## config.mk

```make
export PLATFORM = ihp-sg13g2
export DESIGN_NAME = midi_message_parser_flat
export DESIGN_NICKNAME = d
export VERILOG_FILES = /design/src/rtl/midi_pkg.sv /design/src/rtl/midi_message_parser_if.sv /design/src/rtl/midi_message_parser_classifier.sv /design/src/rtl/midi_message_parser.sv /design/src/flat_wrapper.sv
export SDC_FILE = /design/constraint.sdc
export NUM_CORES = 1
export LEC_CHECK = 0
export BUFFER_PORTS_ARGS = -buffer_cell sg13g2_buf_2
export CAP_MARGIN = 25
export CELL_PAD_IN_SITES_DETAIL_PLACEMENT = 1
export CELL_PAD_IN_SITES_GLOBAL_PLACEMENT = 1
export CORE_MARGIN = 25
export CORE_UTILIZATION = 42
export DETAILED_ROUTE_END_ITERATION = 8
export PLACE_DENSITY = 0.77
export SLEW_MARGIN = 25
export SYNTH_ARGS = -nofsm -noshare
export SYNTH_HDL_FRONTEND = slang
export SYNTH_SLANG_ARGS = --single-unit
```

## constraint.sdc

```tcl
create_clock -name clk -period 1.1 [get_ports clk]
set_input_delay 0.165 -clock clk [delete_from_list [all_inputs] [get_ports clk]]
set_output_delay 0.165 -clock clk [all_outputs]
set_load 0.01 [all_outputs]
```

## src/rtl/midi_pkg.sv

```systemverilog
// Shared MIDI definitions: status nibbles, system byte values, parser state and byte classes.
// Used by both the message parser and the note sender.
package midi_pkg;

  localparam logic [3:0] NOTE_OFF = 4'h8;
  localparam logic [3:0] NOTE_ON  = 4'h9;
  localparam logic [3:0] POLY_AT  = 4'hA;
  localparam logic [3:0] CC       = 4'hB;
  localparam logic [3:0] PROG     = 4'hC;
  localparam logic [3:0] CH_AT    = 4'hD;
  localparam logic [3:0] PITCH    = 4'hE;

  localparam logic [7:0] SYSEX_START = 8'hF0;
  localparam logic [7:0] SYSEX_END   = 8'hF7;
  localparam logic [7:0] RT_MIN      = 8'hF8;

  typedef enum logic [1:0] {
    ST_IDLE,
    ST_WAIT_D1,
    ST_WAIT_D2,
    ST_SYSEX
  } parser_state_e;

  typedef enum logic [2:0] {
    BC_DATA,
    BC_CHAN_STATUS,
    BC_SYSEX_START,
    BC_SYS_COMMON,
    BC_REALTIME
  } byte_class_e;

  // Program change and channel aftertouch carry a single data byte.
  function automatic logic has_two_data(input logic [3:0] status_hi);
    return !(status_hi == PROG || status_hi == CH_AT);
  endfunction

endpackage

```

## src/rtl/midi_message_parser_if.sv

```systemverilog
// Byte-in / note-event-out bundle of the MIDI message parser.
// err_count exists only when MIDI_PARSER_ERR_CNT_EN is defined.
interface midi_message_parser_if;

  logic [7:0] rx_byte;
  logic       rx_valid;
  logic [6:0] note;
  logic [6:0] velocity;
  logic [3:0] channel;
  logic       note_on_stb;
  logic       note_off_stb;
  logic       gate;
`ifdef MIDI_PARSER_ERR_CNT_EN
  logic [7:0] err_count;
`endif

  modport master (
    output rx_byte, rx_valid,
`ifdef MIDI_PARSER_ERR_CNT_EN
    input  err_count,
`endif
    input  note, velocity, channel, note_on_stb, note_off_stb, gate
  );

  modport slave (
    input  rx_byte, rx_valid,
`ifdef MIDI_PARSER_ERR_CNT_EN
    output err_count,
`endif
    output note, velocity, channel, note_on_stb, note_off_stb, gate
  );

endinterface

```

## src/rtl/midi_message_parser_classifier.sv

```systemverilog
// Combinational byte classifier: sorts a received byte into its MIDI class and,
// for channel status bytes, reports whether the message carries two data bytes.
module midi_byte_classifier
  import midi_pkg::*;
(
  input  logic [7:0]  rx_byte,
  output byte_class_e byte_class,
  output logic        two_data
);

  always_comb begin
    // NOTE: every output gets a default first so no path through the block infers a latch.
    byte_class = BC_DATA;
    two_data   = 1'b0;
    if (!rx_byte[7]) begin
      byte_class = BC_DATA;
    end else if (rx_byte < SYSEX_START) begin
      byte_class = BC_CHAN_STATUS;
      two_data   = has_two_data(rx_byte[7:4]);
    end else if (rx_byte == SYSEX_START) begin
      byte_class = BC_SYSEX_START;
    end else if (rx_byte < RT_MIN) begin
      byte_class = BC_SYS_COMMON;
    end else begin
      byte_class = BC_REALTIME;
    end
  end

endmodule

```

## src/rtl/midi_message_parser.sv

```systemverilog
// MIDI receive parser: turns UART RX bytes into registered note-on/off events with running status.
// Define MIDI_PARSER_ERR_CNT_EN to add the saturating err_count output.
module midi_message_parser
  import midi_pkg::*;
#(
  parameter int CHANNEL = 0,
  parameter bit OMNI    = 1'b1
) (
  input  logic                  clk,
  input  logic                  rst,
  midi_message_parser_if.slave  bus
);

  localparam logic [3:0] CHAN_SEL = 4'(CHANNEL);

  byte_class_e   byte_class;
  logic          byte_two_data;
  parser_state_e state_q, state_nx;

  logic [7:0] status_q;
  logic       two_data_q;
  logic [6:0] d1_q;
  logic [6:0] held_note_q;
  logic [6:0] note_q, velocity_q;
  logic [3:0] channel_q;
  logic       on_stb_q, off_stb_q, gate_q;

  logic       load_status, clear_status, load_d1;
  logic       msg_done, chan_ok, ev_on, ev_off;
  logic [6:0] d2;

  midi_byte_classifier u_classifier (
    .rx_byte    (bus.rx_byte),
    .byte_class (byte_class),
    .two_data   (byte_two_data)
  );

  assign d2 = bus.rx_byte[6:0];

  always_ff @(posedge clk or negedge rst) begin
    // NOTE: sequential state uses non-blocking assignments so every register samples pre-edge values.
    if (!rst) state_q <= ST_IDLE;
    else      state_q <= state_nx;
  end

  // Real-time bytes fall through to the default arm and leave the state untouched.
  always_comb begin
    state_nx = state_q;
    if (bus.rx_valid) begin
      case (byte_class)
        BC_SYSEX_START: state_nx = ST_SYSEX;
        BC_SYS_COMMON: begin
          if (state_q != ST_SYSEX || bus.rx_byte == SYSEX_END) state_nx = ST_IDLE;
        end
        BC_CHAN_STATUS: begin
          if (state_q != ST_SYSEX) state_nx = ST_WAIT_D1;
        end
        BC_DATA: begin
          case (state_q)
            ST_WAIT_D1: state_nx = two_data_q ? ST_WAIT_D2 : ST_WAIT_D1;
            ST_WAIT_D2: state_nx = ST_WAIT_D1;
            default:    state_nx = state_q;
          endcase
        end
        default: state_nx = state_q;
      endcase
    end
  end

  always_comb begin
    load_status  = bus.rx_valid && byte_class == BC_CHAN_STATUS && state_q != ST_SYSEX;
    clear_status = bus.rx_valid && (byte_class == BC_SYSEX_START ||
                   (byte_class == BC_SYS_COMMON && state_q != ST_SYSEX));
    load_d1      = bus.rx_valid && byte_class == BC_DATA && state_q == ST_WAIT_D1 && two_data_q;
    msg_done     = bus.rx_valid && byte_class == BC_DATA && state_q == ST_WAIT_D2;
    chan_ok      = OMNI || status_q[3:0] == CHAN_SEL;
    ev_on        = msg_done && chan_ok && status_q[7:4] == NOTE_ON && d2 != 7'd0;
    ev_off       = msg_done && chan_ok &&
                   (status_q[7:4] == NOTE_OFF || (status_q[7:4] == NOTE_ON && d2 == 7'd0));
  end

  always_ff @(posedge clk or negedge rst) begin
    if (!rst) begin
      status_q    <= '0;
      two_data_q  <= 1'b0;
      d1_q        <= '0;
      held_note_q <= '0;
      note_q      <= '0;
      velocity_q  <= '0;
      channel_q   <= '0;
      on_stb_q    <= 1'b0;
      off_stb_q   <= 1'b0;
      gate_q      <= 1'b0;
    end else begin
      if (load_status) begin
        status_q   <= bus.rx_byte;
        two_data_q <= byte_two_data;
      end else if (clear_status) begin
        status_q   <= '0;
        two_data_q <= 1'b0;
      end
      if (load_d1) d1_q <= bus.rx_byte[6:0];
      on_stb_q  <= ev_on;
      off_stb_q <= ev_off;
      if (ev_on || ev_off) begin
        note_q     <= d1_q;
        velocity_q <= d2;
        channel_q  <= status_q[3:0];
      end
      // Only a release of the note currently sounding drops the gate.
      if (ev_on) begin
        gate_q      <= 1'b1;
        held_note_q <= d1_q;
      end else if (ev_off && d1_q == held_note_q) begin
        gate_q <= 1'b0;
      end
    end
  end

`ifdef MIDI_PARSER_ERR_CNT_EN
  logic       err_inc;
  logic [7:0] err_q;

  // Stray data with no running status, or a two-byte message cut short by any status byte.
  assign err_inc = bus.rx_valid &&
                   ((byte_class == BC_DATA && state_q == ST_IDLE) ||
                    (state_q == ST_WAIT_D2 && byte_class != BC_DATA && byte_class != BC_REALTIME));

  always_ff @(posedge clk or negedge rst) begin
    if (!rst)                          err_q <= '0;
    else if (err_inc && err_q != 8'hFF) err_q <= err_q + 8'd1;
  end

  assign bus.err_count = err_q;
`endif

  assign bus.note         = note_q;
  assign bus.velocity     = velocity_q;
  assign bus.channel      = channel_q;
  assign bus.note_on_stb  = on_stb_q;
  assign bus.note_off_stb = off_stb_q;
  assign bus.gate         = gate_q;

endmodule

```

## src/flat_wrapper.sv

```systemverilog
// flat-port wrapper written by rule: the top's interface ports become plain ports
module midi_message_parser_flat import midi_pkg::*;
#(
  parameter int CHANNEL = 0,
  parameter bit OMNI    = 1'b1
)
  (clk, rst, bus_rx_byte, bus_rx_valid, bus_note, bus_velocity, bus_channel, bus_note_on_stb, bus_note_off_stb, bus_gate);
  midi_message_parser_if bus_i ();
  input  logic clk;
  input  logic rst;
  input wire logic [$bits(bus_i.rx_byte)-1:0] bus_rx_byte;
  input wire logic [$bits(bus_i.rx_valid)-1:0] bus_rx_valid;
  output wire logic [$bits(bus_i.note)-1:0] bus_note;
  output wire logic [$bits(bus_i.velocity)-1:0] bus_velocity;
  output wire logic [$bits(bus_i.channel)-1:0] bus_channel;
  output wire logic [$bits(bus_i.note_on_stb)-1:0] bus_note_on_stb;
  output wire logic [$bits(bus_i.note_off_stb)-1:0] bus_note_off_stb;
  output wire logic [$bits(bus_i.gate)-1:0] bus_gate;
  assign bus_i.rx_byte = bus_rx_byte;
  assign bus_i.rx_valid = bus_rx_valid;
  assign bus_note = bus_i.note;
  assign bus_velocity = bus_i.velocity;
  assign bus_channel = bus_i.channel;
  assign bus_note_on_stb = bus_i.note_on_stb;
  assign bus_note_off_stb = bus_i.note_off_stb;
  assign bus_gate = bus_i.gate;
  midi_message_parser #(.CHANNEL(CHANNEL), .OMNI(OMNI)) u_core (.clk(clk), .rst(rst), .bus(bus_i));
endmodule
```

==> results of run 1 <==
## placed cells by master, fill, tap and decap left out, types with 3 or more instances in the layout
cell type   n
dfrbpq_1   46
buf_2      32
mux2_1     30
buf_1      23
inv_1      14
o21ai_1    13
nand2_1    11
buf_4      11
xor2_1      8
nor3_1      4
and3_1      3
nand4_1     3
a21oi_1     3
nand3_1     3
a21o_1      3
## Yosys cell counts (2+ instances only)
library cell  instances
nand2b_1              2
nand2_1              11
xor2_1                8
nor2b_1               2
buf_4                 2
buf_8                 2
nor2_1                2
mux2_2                2
nand3_1               3
or4_1                 2
nor3_2                2
o21ai_1              13
a21o_1                3
nand4_1               3
a22oi_1               2
and3_1                3
a21oi_1               3
inv_1                12
dfrbpq_1             46
nor3_1                4
mux2_1               30
## cells by family (layout without fill, tap and decap cells)
family                 Yosys count  count (layout)
AO/OA/AOI/OAI                   22              22
XOR/XNOR                         8               8
buffers and inverters           16              81
flip-flops                      46              46
multiplexers                    32              32
AND/OR/NAND/NOR                 39              39
## metrics by stage
| step | setup slack (ns) | utilization (%) |
|---|---|---|
| final | 0.0534 | 50.7 |
| after global routing | -0.00584 | 50.7 |
| after CTS | 0.0132 | 50.6 |
| after detailed placement | -0.0364 | 48.9 |
| after global placement | 0.0356 | 48.9 |
| after floorplan | 0.0262 | - |
## registers in the layout, indices dropped and copies added (netlist names), 2 cells and up
signal	flops
u_core.bus.channel	4
u_core.bus.note	7
u_core.bus.velocity	7
u_core.d1_q	7
u_core.held_note_q	7
u_core.state_q	2
u_core.status_q	8
## area by class of cell
class / instances / area (um2)
Sequential cell: 46 / 2250
Inverter: 12 / 65.3
Clock inverter: 2 / 10.9
Fill cell: 540 / 4160
Timing Repair Buffer: 58 / 510
Clock buffer: 9 / 131
Multi-Input combinational cell: 101 / 1310
## power by group through the flow
stage	clock network [uW]	registers (uW)	logic, uW
CTS	683	3420	1140
global route	753	3470	1260
detailed placement	0	3440	1130
floorplan	0	3410	629
finish	665	3410	1130
global placement	0	3410	1060
## timing repair
action | CTS | global route
resized for setup | 1 | 2
endpoints found under the setup margin | 1 | 12
gates cloned | 0 | 0
## worst max-delay path by stage
stage,cells after the start,end,slack (ns),startpoint
6_report,5,u_core.held_note_q[2],0.05,u_core.state_q[1]
5_1_grt,5,u_core.held_note_q[0],-0.006,u_core.state_q[1]
3_3_place_gp,6,u_core.held_note_q[3],0.04,bus_rx_valid
3_5_place_dp,6,u_core.held_note_q[2],-0.04,bus_rx_byte[0]
2_1_floorplan,5,u_core.held_note_q[0],0.03,u_core.state_q[1]
4_1_cts,5,u_core.held_note_q[2],0.01,u_core.state_q[1]
## metal layers
metal	up-vias	track usage, %
Metal5	-	0
Metal4	0	0.160
Metal3	27	7.69
Metal2	689	14.3
Metal1	737	-
## worst reg2reg max path, delay by kind of cell, from the launching register on
family                 cells  stage delay [ns]
flip-flops                 1             0.19
buffers and inverters      1             0.12
AND/OR/NAND/NOR            3             0.45
multiplexers               1             0.17
==> out/metrics.csv, run 1 <==
stage,metric,value,unit
yosys,synth_cell_types,27,
timing,setup_violations,0,
cts,hold_buffers,0,
critical_path,critical_path.slowest_cell,dfrbpq_1,
worst_hold_path,hold_path_end,u_core.status_q[5],
floorplan,die_h,144,um
cts,cts.sinks,46,
timing,timing.fmax,0.956,GHz
global_route,antenna_found_initial,0,
critical_path,r2r_start,u_core.state_q[1],
routing,ant_nets,0,
cells_and_area,nets,239,
cells_and_area,syn_to_final_growth,15.7,%
placement,port_buffers,31,
routing,highest_layer,Metal4,
floorplan,die-area,20700,um2
cells_and_area,stdcell_area,4280,um2
routing,avgViaCountPerCell,6.37,
run_status,status,completed,
power_and_ir_drop,seq_power_share,65.6,%
floorplan,num_io_pins,32,
critical_path,crit_path_max_incr_delay,0.19,ns
cells_and_area,n_antenna_cell,0,
cts,root_buffer,buf_4,
timing,final_hold_viol_count,0,
yosys,ys_seq_area_share,60.9,%
power_and_ir_drop,p_per_area,1220,nW/um2
power_and_ir_drop,p_switching,1170,uW
routing,route.metal4.wl,167,um
timing,drv_fanout,0,
placement,dp_cells,217,
routing,metal3_length,3230,um
routing,wl_per_cell,33.4,um
yosys,ys_seq_elements,46,
critical_path,path_class,reg -> reg,
yosys,yosysWarnings,1,
cts,cts_tree,done,
yosys,yosys.area_share.simple,10.4,%
power_and_ir_drop,p_clk_share,12.8,%
timing,relSlewSlack,90.8,%
timing,final.setup_skew,0.00477,ns
timing,hold_ws,0.166,ns
routing,metal2_length,4220,um
critical_path,worstSetupStartpointType,flip-flop,
floorplan,initial_core_util,43.8,%
power_and_ir_drop,internal_power,4040,uW
routing,drt_iter0_drc,68,
routing,vias,1453,
floorplan,core,8450,um2
worst_hold_path,worstHoldPathType,in -> reg,
placement,place_area,4130,um2
yosys,synth_xor_area_share,3.14,%
yosys,synth_nets,174,
timing,finalSetupTns,0,ns
cts,htreeDepth,3,
timing,worstMarginPinSlew,0.229,ns
critical_path,worstRegToRegCells,5,
placement,gp_congestion,0.478,
yosys,synth-compound-area-share,5.93,%
floorplan,row_count,24,
global_route,grt_max_degree,9,
routing,dr.pass1.iters,4,
critical_path,crit_fanout,4,
yosys,synth_top_cell_by_area,dfrbpq_1,
critical_path,cp_data_arrival_time,1.16,ns
routing,drc,0,
timing,grt_setup_unrepaired,yes,
critical_path,cp_cell_sequence,"nor2b_2, and4_2, and3_1, buf_4, mux2_1",
yosys,synthTopCellsByArea,"dfrbpq_1 (61%), mux2_1 (15%), o21ai_1 (3.2%)",
power_and_ir_drop,vdd_drop_max,6.16,mV
global_route,track_usage,5.33,%
yosys,synth_comb_area_leader,multiplexers,
yosys,synthMuxAreaShare,15.8,%
power_and_ir_drop,p_total,5210,uW
yosys,syn_inst,163,
critical_path,crit_buf_inv,1,
timing,final_max_slew_viol_count,0,
yosys,synth.top_cell.area_share,60.9,%
flow_run,cap_violations,0,
cts,clkLatencyLatePin,0.23,ns
cts,clk_pin_slew,0.05,ns
worst_hold_path,hp-start,bus_rx_byte[5],
timing,fin_crit,1.05,ns
power_and_ir_drop,p_leak,0.265,uW
yosys,avgSynthCellArea,22.7,um2
critical_path,crit_path_end_kind,flip-flop,
yosys,synth_area,3700,um2
global_route,gr-total-overflow,0,
global_route,grt_first_pass_wirelength,11600,um
yosys,synthFlopType,dfrbpq_1,
critical_path,r2r_end,u_core.held_note_q[2],
cells_and_area,instances_no_fill,228,
timing,period_share,95.1,%
power_and_ir_drop,comb_power_share,21.7,%
routing,wirelength,7610,um
cts,cts-buffers-inserted,9,
cts,postCtsSetupBuffers,0,
worst_hold_path,min_path_cells,3,
cts,cts.path.max_buffers,2,
critical_path,r2r_slack,0.05,ns
critical_path,required,1.21,ns
floorplan,die_w,144,um
global_route,grt_pass1_vias,1620,
critical_path,cp_top_family,simple AND/OR/NAND/NOR gates,
power_and_ir_drop,swShare,22.4,%
cells_and_area,drive_above_1_share,22.8,%
placement,dp_hpwl,6040,um
floorplan,nWellTaps,0,
(Power assumes the default switching activity.)
==> run 2: changes to the inputs <==
--- a/config.mk
+++ b/config.mk
@@ -13,6 +13,7 @@
 export CORE_UTILIZATION = 42
 export DETAILED_ROUTE_END_ITERATION = 8
 export PLACE_DENSITY = 0.77
+export RECOVER_POWER = 50
 export SLEW_MARGIN = 25
 export SYNTH_ARGS = -nofsm -noshare
 export SYNTH_HDL_FRONTEND = slang
==> run 2 against run 1 <==
- non-clock buffer count unchanged
- register-to-register slack about the same
- largest power group unchanged
- critical endpoint unchanged
- clock-buffer cell count unchanged
- sequential share of layout area increased by 0.20 points
- critical path depth unchanged
==> out/metrics.csv, run 2 (synthesis results as in run 1) <==
stage,metric,value,unit,change
worst_hold_path,hp-start,bus_rx_byte[5],,
cts,clkLatencyLatePin,0.23,ns,about the same
global_route,use_metal2,14.3,%,unchanged
worst_hold_path,worstHoldPathType,in -> reg,,
global_route,gr-max-usage-layer,Metal2,,
power_and_ir_drop,comb_power_share,21.4,%,-0.3 points
cells_and_area,syn_to_final_growth,15.3,%,
cts,clk_pin_slew,0.05,ns,about the same
worst_hold_path,min_path_cells,3,,unchanged
global_route,use_metal3,7.69,%,unchanged
run_status,status,completed,,
timing,fin_crit,1.05,ns,+0.0000338 ns
routing,drc,0,,unchanged
timing,finalSetupTns,0,ns,unchanged
cts,postCtsSetupBuffers,0,,unchanged
floorplan,nWellTaps,0,,unchanged
cts,cts.sinks,46,,unchanged
critical_path,crit_path_end_kind,flip-flop,,
critical_path,crit_fanout,4,,unchanged
critical_path,path_class,reg -> reg,,
floorplan,initial_core_util,43.8,%,unchanged
timing,relSlewSlack,90.7,%,-0.19 points
timing,timing.fmax,0.955,GHz,about the same
critical_path,crit_path_max_incr_delay,0.19,ns,about the same
critical_path,worstRegToRegCells,5,,unchanged
floorplan,row_count,24,,unchanged
routing,vias,1455,,+0.14%
power_and_ir_drop,p_leak,0.265,uW,-0.13%
routing,ant_nets,0,,unchanged
placement,port_buffers,31,,unchanged
critical_path,cp_cell_sequence,"nor2b_2, and4_2, and3_1, buf_4, mux2_1",,
power_and_ir_drop,swShare,22.4,%,+0.052 points
global_route,track_usage,5.33,%,unchanged
routing,dr.pass1.iters,4,,unchanged
timing,final_max_slew_viol_count,0,,unchanged
floorplan,core,8450,um2,unchanged
timing,final_hold_viol_count,0,,unchanged
routing,wirelength,7590,um,-0.28%
timing,drv_fanout,0,,unchanged
cts,htreeDepth,3,,unchanged
floorplan,die_w,144,um,unchanged
cts,cts_tree,done,,
power_and_ir_drop,internal_power,4020,uW,-0.41%
flow_run,cap_violations,0,,unchanged
cells_and_area,mostFrequentLayoutCells,"dfrbpq_1 (46), buf_1 (32), mux2_1 (30), buf_2 (23), inv_1 (14)",,
critical_path,cp_data_arrival_time,1.16,ns,about the same
cells_and_area,fillers,544,,+0.74%
global_route,use_metal4,0.160,%,unchanged
critical_path,critical_path.slowest_cell,dfrbpq_1,,
timing,period_share,95.1,%,about the same
power_and_ir_drop,p_clk_share,12.8,%,about the same
critical_path,r2r_slack,0.05,ns,about the same
global_route,grt_max_degree,9,,unchanged
cells_and_area,n_antenna_cell,0,,unchanged
floorplan,die_h,144,um,unchanged
timing,grt_setup_unrepaired,yes,,
cells_and_area,largest_register_ffs,8,,unchanged
power_and_ir_drop,p_per_area,1220,nW/um2,about the same
routing,wl_per_cell,33.3,um,-0.28%
global_route,gr-total-overflow,0,,unchanged
floorplan,die-area,20700,um2,unchanged
routing,avgViaCountPerCell,6.38,,+0.14%
global_route,grt_first_pass_wirelength,11600,um,unchanged
critical_path,r2r_start,u_core.state_q[1],,
global_route,grt_pass1_vias,1620,,unchanged
power_and_ir_drop,vdd_drop_max,6.16,mV,about the same
global_route,antenna_found_initial,0,,unchanged
critical_path,worstSetupStartpointType,flip-flop,,
cts,cts-buffers-inserted,9,,unchanged
critical_path,cp-startpoint,u_core.state_q[1],,
cells_and_area,instances_no_fill,228,,unchanged
timing,setup_violations,0,,unchanged
placement,gp_congestion,0.478,,unchanged
cts,cts.path.max_buffers,2,,unchanged
critical_path,required,1.21,ns,about the same
power_and_ir_drop,p_switching,1160,uW,-0.11%
cts,root_buffer,buf_4,,
floorplan,num_io_pins,32,,unchanged
cells_and_area,drive_above_1_share,18.9,%,-3.9 points
cells_and_area,nets,239,,unchanged
timing,worstMarginPinSlew,0.234,ns,+0.00481 ns
cells_and_area,fin_util,50.5,%,-0.19 points
routing,drt_iter0_drc,73,,+7.4%
placement,dp_hpwl,6040,um,unchanged
timing,final.setup_skew,0.00479,ns,+0.0000190 ns
cells_and_area,max_flop_register,u_core.status_q,,
power_and_ir_drop,seq_power_share,65.8,%,+0.2 points
cells_and_area,mostFrequentLayoutCell,dfrbpq_1,,
placement,dp_cells,217,,unchanged
## run 2: cell types whose count changed in the layout (fill, tap and decap cells not counted)
cell,change
buf_1,+9
buf_2,-9
## run 2: stage by stage
step / setup WS [ns] / hold slack (ns) / total power, uW / instance area (um2)
after floorplan: 0.0262 / 0.260 / 4040 / 3700
after global placement: 0.0356 / 0.290 / 4470 / 4130
after detailed placement: -0.0364 / 0.290 / 4580 / 4130
after CTS: 0.0132 / 0.158 / 5240 / 4270
after global routing: -0.00584 / 0.154 / 5460 / 4270
final: 0.0534 / 0.166 / 5190 / 4270
## run 2: worst paths after layout
path / to
hold / removal: u_core.status_q[5]
hold reg to reg: u_core.status_q[5]
setup reg to reg: u_core.held_note_q[2]
min in group asynchronous: u_core.status_q[0]
max in group asynchronous: u_core.bus.velocity[5]
setup / recovery: u_core.held_note_q[2]
## run 2: critical path: cells and delay by family (launching register included)
kind,cells,cell delay (ns)
multiplexers,1,0.17
flip-flops,1,0.19
buffers and inverters,1,0.12
AND/OR/NAND/NOR,3,0.45
## run 2: area by class of cell
cell class | instances | area (um2) | area share (%)
Timing Repair Buffer | 58 | 494 | 11.6
Multi-Input combinational cell | 101 | 1310 | 30.8
Inverter | 12 | 65.3 | 1.53
Sequential cell | 46 | 2250 | 52.8
Clock buffer | 9 | 131 | 3.06
Clock inverter | 2 | 10.9 | 0.255
## run 2: layer usage
metal,vias up,wire length (um)
Metal5,-,0
Metal4,0,167
Metal3,27,3220
Metal2,691,4210
Metal1,737,-
## run 2: power groups by stage
stage / Sequential [uW] / Combinational [uW] / Clock (uW)
after global placement: 3410 / 1060 / 0
after CTS: 3420 / 1140 / 683
after detailed placement: 3440 / 1130 / 0
final: 3410 / 1110 / 665
after global routing: 3470 / 1240 / 753
after floorplan: 3410 / 629 / 0
## run 2: what timing repair did
item	4_1_cts	5_1_grt
endpoints found under the hold margin	0	0
hold buffers	0	0
setup endpoints to repair	1	12
pin swaps	0	0
resized for setup	1	2
==> run 3: changes to the inputs <==
--- a/config.mk
+++ b/config.mk
@@ -14,6 +14,7 @@
 export DETAILED_ROUTE_END_ITERATION = 8
 export PLACE_DENSITY = 0.77
 export RECOVER_POWER = 50
+export SETUP_SLACK_MARGIN = 0.15
 export SLEW_MARGIN = 25
 export SYNTH_ARGS = -nofsm -noshare
 export SYNTH_HDL_FRONTEND = slang
==> run 3 against run 2 <==
- register-to-register slack gained 0.05 ns
- critical path type unchanged
- worst hold slack gained 0.0030 ns
- routed wire length shrank 5.1%
- total power grew 1.9%
- final cell count grew 3.9%
- sequential cell count is the same
- largest power group unchanged
- global-route usage shrank 0.22 points
- worst setup slack gained 0.051 ns
==> out/metrics.csv, run 3 (synthesis results as in run 1) <==
stage,metric,value,unit,change
cts,root_buffer,buf_4,,
routing,dr.pass1.iters,4,,unchanged
power_and_ir_drop,p_switching,1170,uW,+0.10%
cts,hold_buffers,0,,unchanged
cells_and_area,max_flop_register,u_core.status_q,,
timing,final.setup_skew,0.00642,ns,+0.00163 ns
timing,worstMarginPinSlew,0.233,ns,-0.00127 ns
cells_and_area,mostFrequentLayoutCell,dfrbpq_1,,
timing,fin_crit,0.996,ns,-0.0508 ns
floorplan,nWellTaps,0,,unchanged
power_and_ir_drop,vdd_drop_max,9.75,mV,+58%
routing,metal2_length,3960,um,-6.0%
global_route,antenna_found_initial,0,,unchanged
placement,dp_cells,218,,+0.46%
cells_and_area,syn_to_final_growth,20.0,%,
power_and_ir_drop,p_leak,0.253,uW,-4.4%
global_route,track_usage,5.11,%,-0.22 points
cts,htreeDepth,3,,unchanged
timing,final_hold_viol_count,0,,unchanged
floorplan,row_count,24,,unchanged
cells_and_area,mostFrequentLayoutCells,"dfrbpq_1 (43), buf_1 (37), mux2_1 (30), buf_2 (25), inv_1 (14)",,
cts,cts_tree,done,,
timing,hold_ws,0.169,ns,+0.00304 ns
cells_and_area,instances_no_fill,237,,+3.9%
timing,timing.fmax,1.00,GHz,+5.1%
cts,cts.path.max_buffers,2,,unchanged
power_and_ir_drop,seq_power_share,64.4,%,-1.4 points
floorplan,num_io_pins,32,,unchanged
critical_path,worstSetupStartpointType,flip-flop,,
routing,metal3_length,3020,um,-6.2%
routing,wirelength,7210,um,-5.1%
critical_path,required,1.21,ns,about the same
power_and_ir_drop,comb_power_share,21.9,%,+0.5 points
global_route,grt_first_pass_wirelength,11400,um,-2.0%
power_and_ir_drop,internal_power,4120,uW,+2.5%
placement,dp_hpwl,5670,um,-6.0%
floorplan,initial_core_util,43.8,%,unchanged
cts,cts-buffers-inserted,9,,unchanged
critical_path,cp_data_arrival_time,1.10,ns,-0.06 ns
routing,ant_nets,0,,unchanged
timing,relSlewSlack,90.7,%,about the same
placement,port_buffers,31,,unchanged
routing,vias,1488,,+2.3%
flow_run,cap_violations,0,,unchanged
power_and_ir_drop,p_per_area,1190,nW/um2,-2.1%
power_and_ir_drop,swShare,22.0,%,-0.40 points
cts,clk_pin_slew,0.05,ns,about the same
cells_and_area,fillers,553,,+1.7%
worst_hold_path,worstHoldPathType,in -> reg,,
run_status,status,completed,,
timing,grt_setup_unrepaired,yes,,
critical_path,crit_fanout,8,,+4
routing,drc,0,,unchanged
floorplan,die_h,144,um,unchanged
cells_and_area,nets,243,,+1.7%
cells_and_area,largest_register_ffs,8,,unchanged
routing,drt_iter0_drc,85,,+16%
critical_path,crit_path_end_kind,flip-flop,,
critical_path,path_class,reg -> reg,,
floorplan,die_w,144,um,unchanged
timing,drv_fanout,0,,unchanged
global_route,grt_max_degree,9,,unchanged
routing,avgViaCountPerCell,6.28,,-1.6%
timing,final_max_slew_viol_count,0,,unchanged
routing,route.metal4.wl,234,um,+40%
floorplan,core,8450,um2,unchanged
floorplan,die-area,20700,um2,unchanged
cts,clkLatencyLatePin,0.23,ns,about the same
timing,period_share,90.5,%,-4.6 points
power_and_ir_drop,p_clk_share,13.7,%,+0.9 points
global_route,gr-total-overflow,0,,unchanged
cts,cts.sinks,46,,unchanged
routing,wl_per_cell,30.4,um,-8.7%
cells_and_area,drive_above_1_share,22.8,%,+3.9 points
global_route,grt_pass1_vias,1587,,-2.0%
placement,gp_congestion,0.469,,-1.9%
timing,setup_violations,0,,unchanged
cells_and_area,n_antenna_cell,0,,unchanged
[run 3: cell count changes in the layout (fill, tap and decap cells not counted), moves of 2 or more]
cell	previous run	this run
buf_1	32	37
dfrbpq_1	46	43
dfrbpq_2	0	3
buf_16	0	2
buf_2	23	25
[run 3: area by class of cell]
type	count	area (um2)	share of cell area [%]
Clock inverter	2	10.9	0.245
Clock buffer	14	167	3.76
Timing Repair Buffer	62	611	13.8
Inverter	12	65.3	1.47
Multi-Input combinational cell	101	1330	29.9
Sequential cell	46	2260	50.8
[run 3: worst max-delay path: stages (launching register included)]
cell and delay [ns]:
dfrbpq_2 0.19, nor2_2 0.07, and4_2 0.19, and3_2 0.22
mux2_1 0.19
[run 3: per-stage QoR]
step           setup TNS (ns)  worst slack, ns  total power [uW]  instance area (um2)  utilization (%)
2_1_floorplan               0            0.103              4050                 3710                -
3_3_place_gp           -0.560          -0.0361              4470                 4150             49.1
3_5_place_dp            -1.24          -0.0733              4560                 4150             49.1
4_1_cts                     0           0.0943              5340                 4390             52.0
5_1_grt                     0           0.0560              5560                 4440             52.6
6_report                    0            0.104              5290                 4440             52.6
[run 3: routing by layer]
metal / GRT usage, % / up-vias / part of all wire, %
Metal5: 0 / - / 0
Metal4: 0.0458 / 0 / 3.2
Metal3: 7.52 / 33 / 42
Metal2: 13.6 / 703 / 55
Metal1: - / 752 / -
[run 3: what timing repair did]
action,4_1_cts,5_1_grt
resized for setup,14,9
pin swaps,4,2
setup endpoints to repair,38,34
setup buffers,2,1
[run 3: final timing paths]
kind | from | end | slack [ns] | cells after the start
max | u_core.status_q[6] | u_core.held_note_q[2] | 0.10 | 4
min | bus_rx_byte[4] | u_core.status_q[4] | 0.17 | 3
max reg2reg | u_core.status_q[6] | u_core.held_note_q[2] | 0.10 | 4
min reg2reg | u_core.status_q[4] | u_core.bus.note_off_stb | 0.31 | 1
max in group asynchronous | rst | u_core.bus.velocity[6] | 0.28 | 3
min in group asynchronous | rst | u_core.status_q[4] | 0.30 | 1
[run 3: power by group through the flow]
stage / Sequential [uW] / Clock, uW / Combinational (uW)
floorplan: 3420 / 0 / 634
global placement: 3410 / 0 / 1070
detailed placement: 3440 / 0 / 1120
CTS: 3420 / 745 / 1170
global route: 3460 / 823 / 1280
finish: 3410 / 727 / 1160
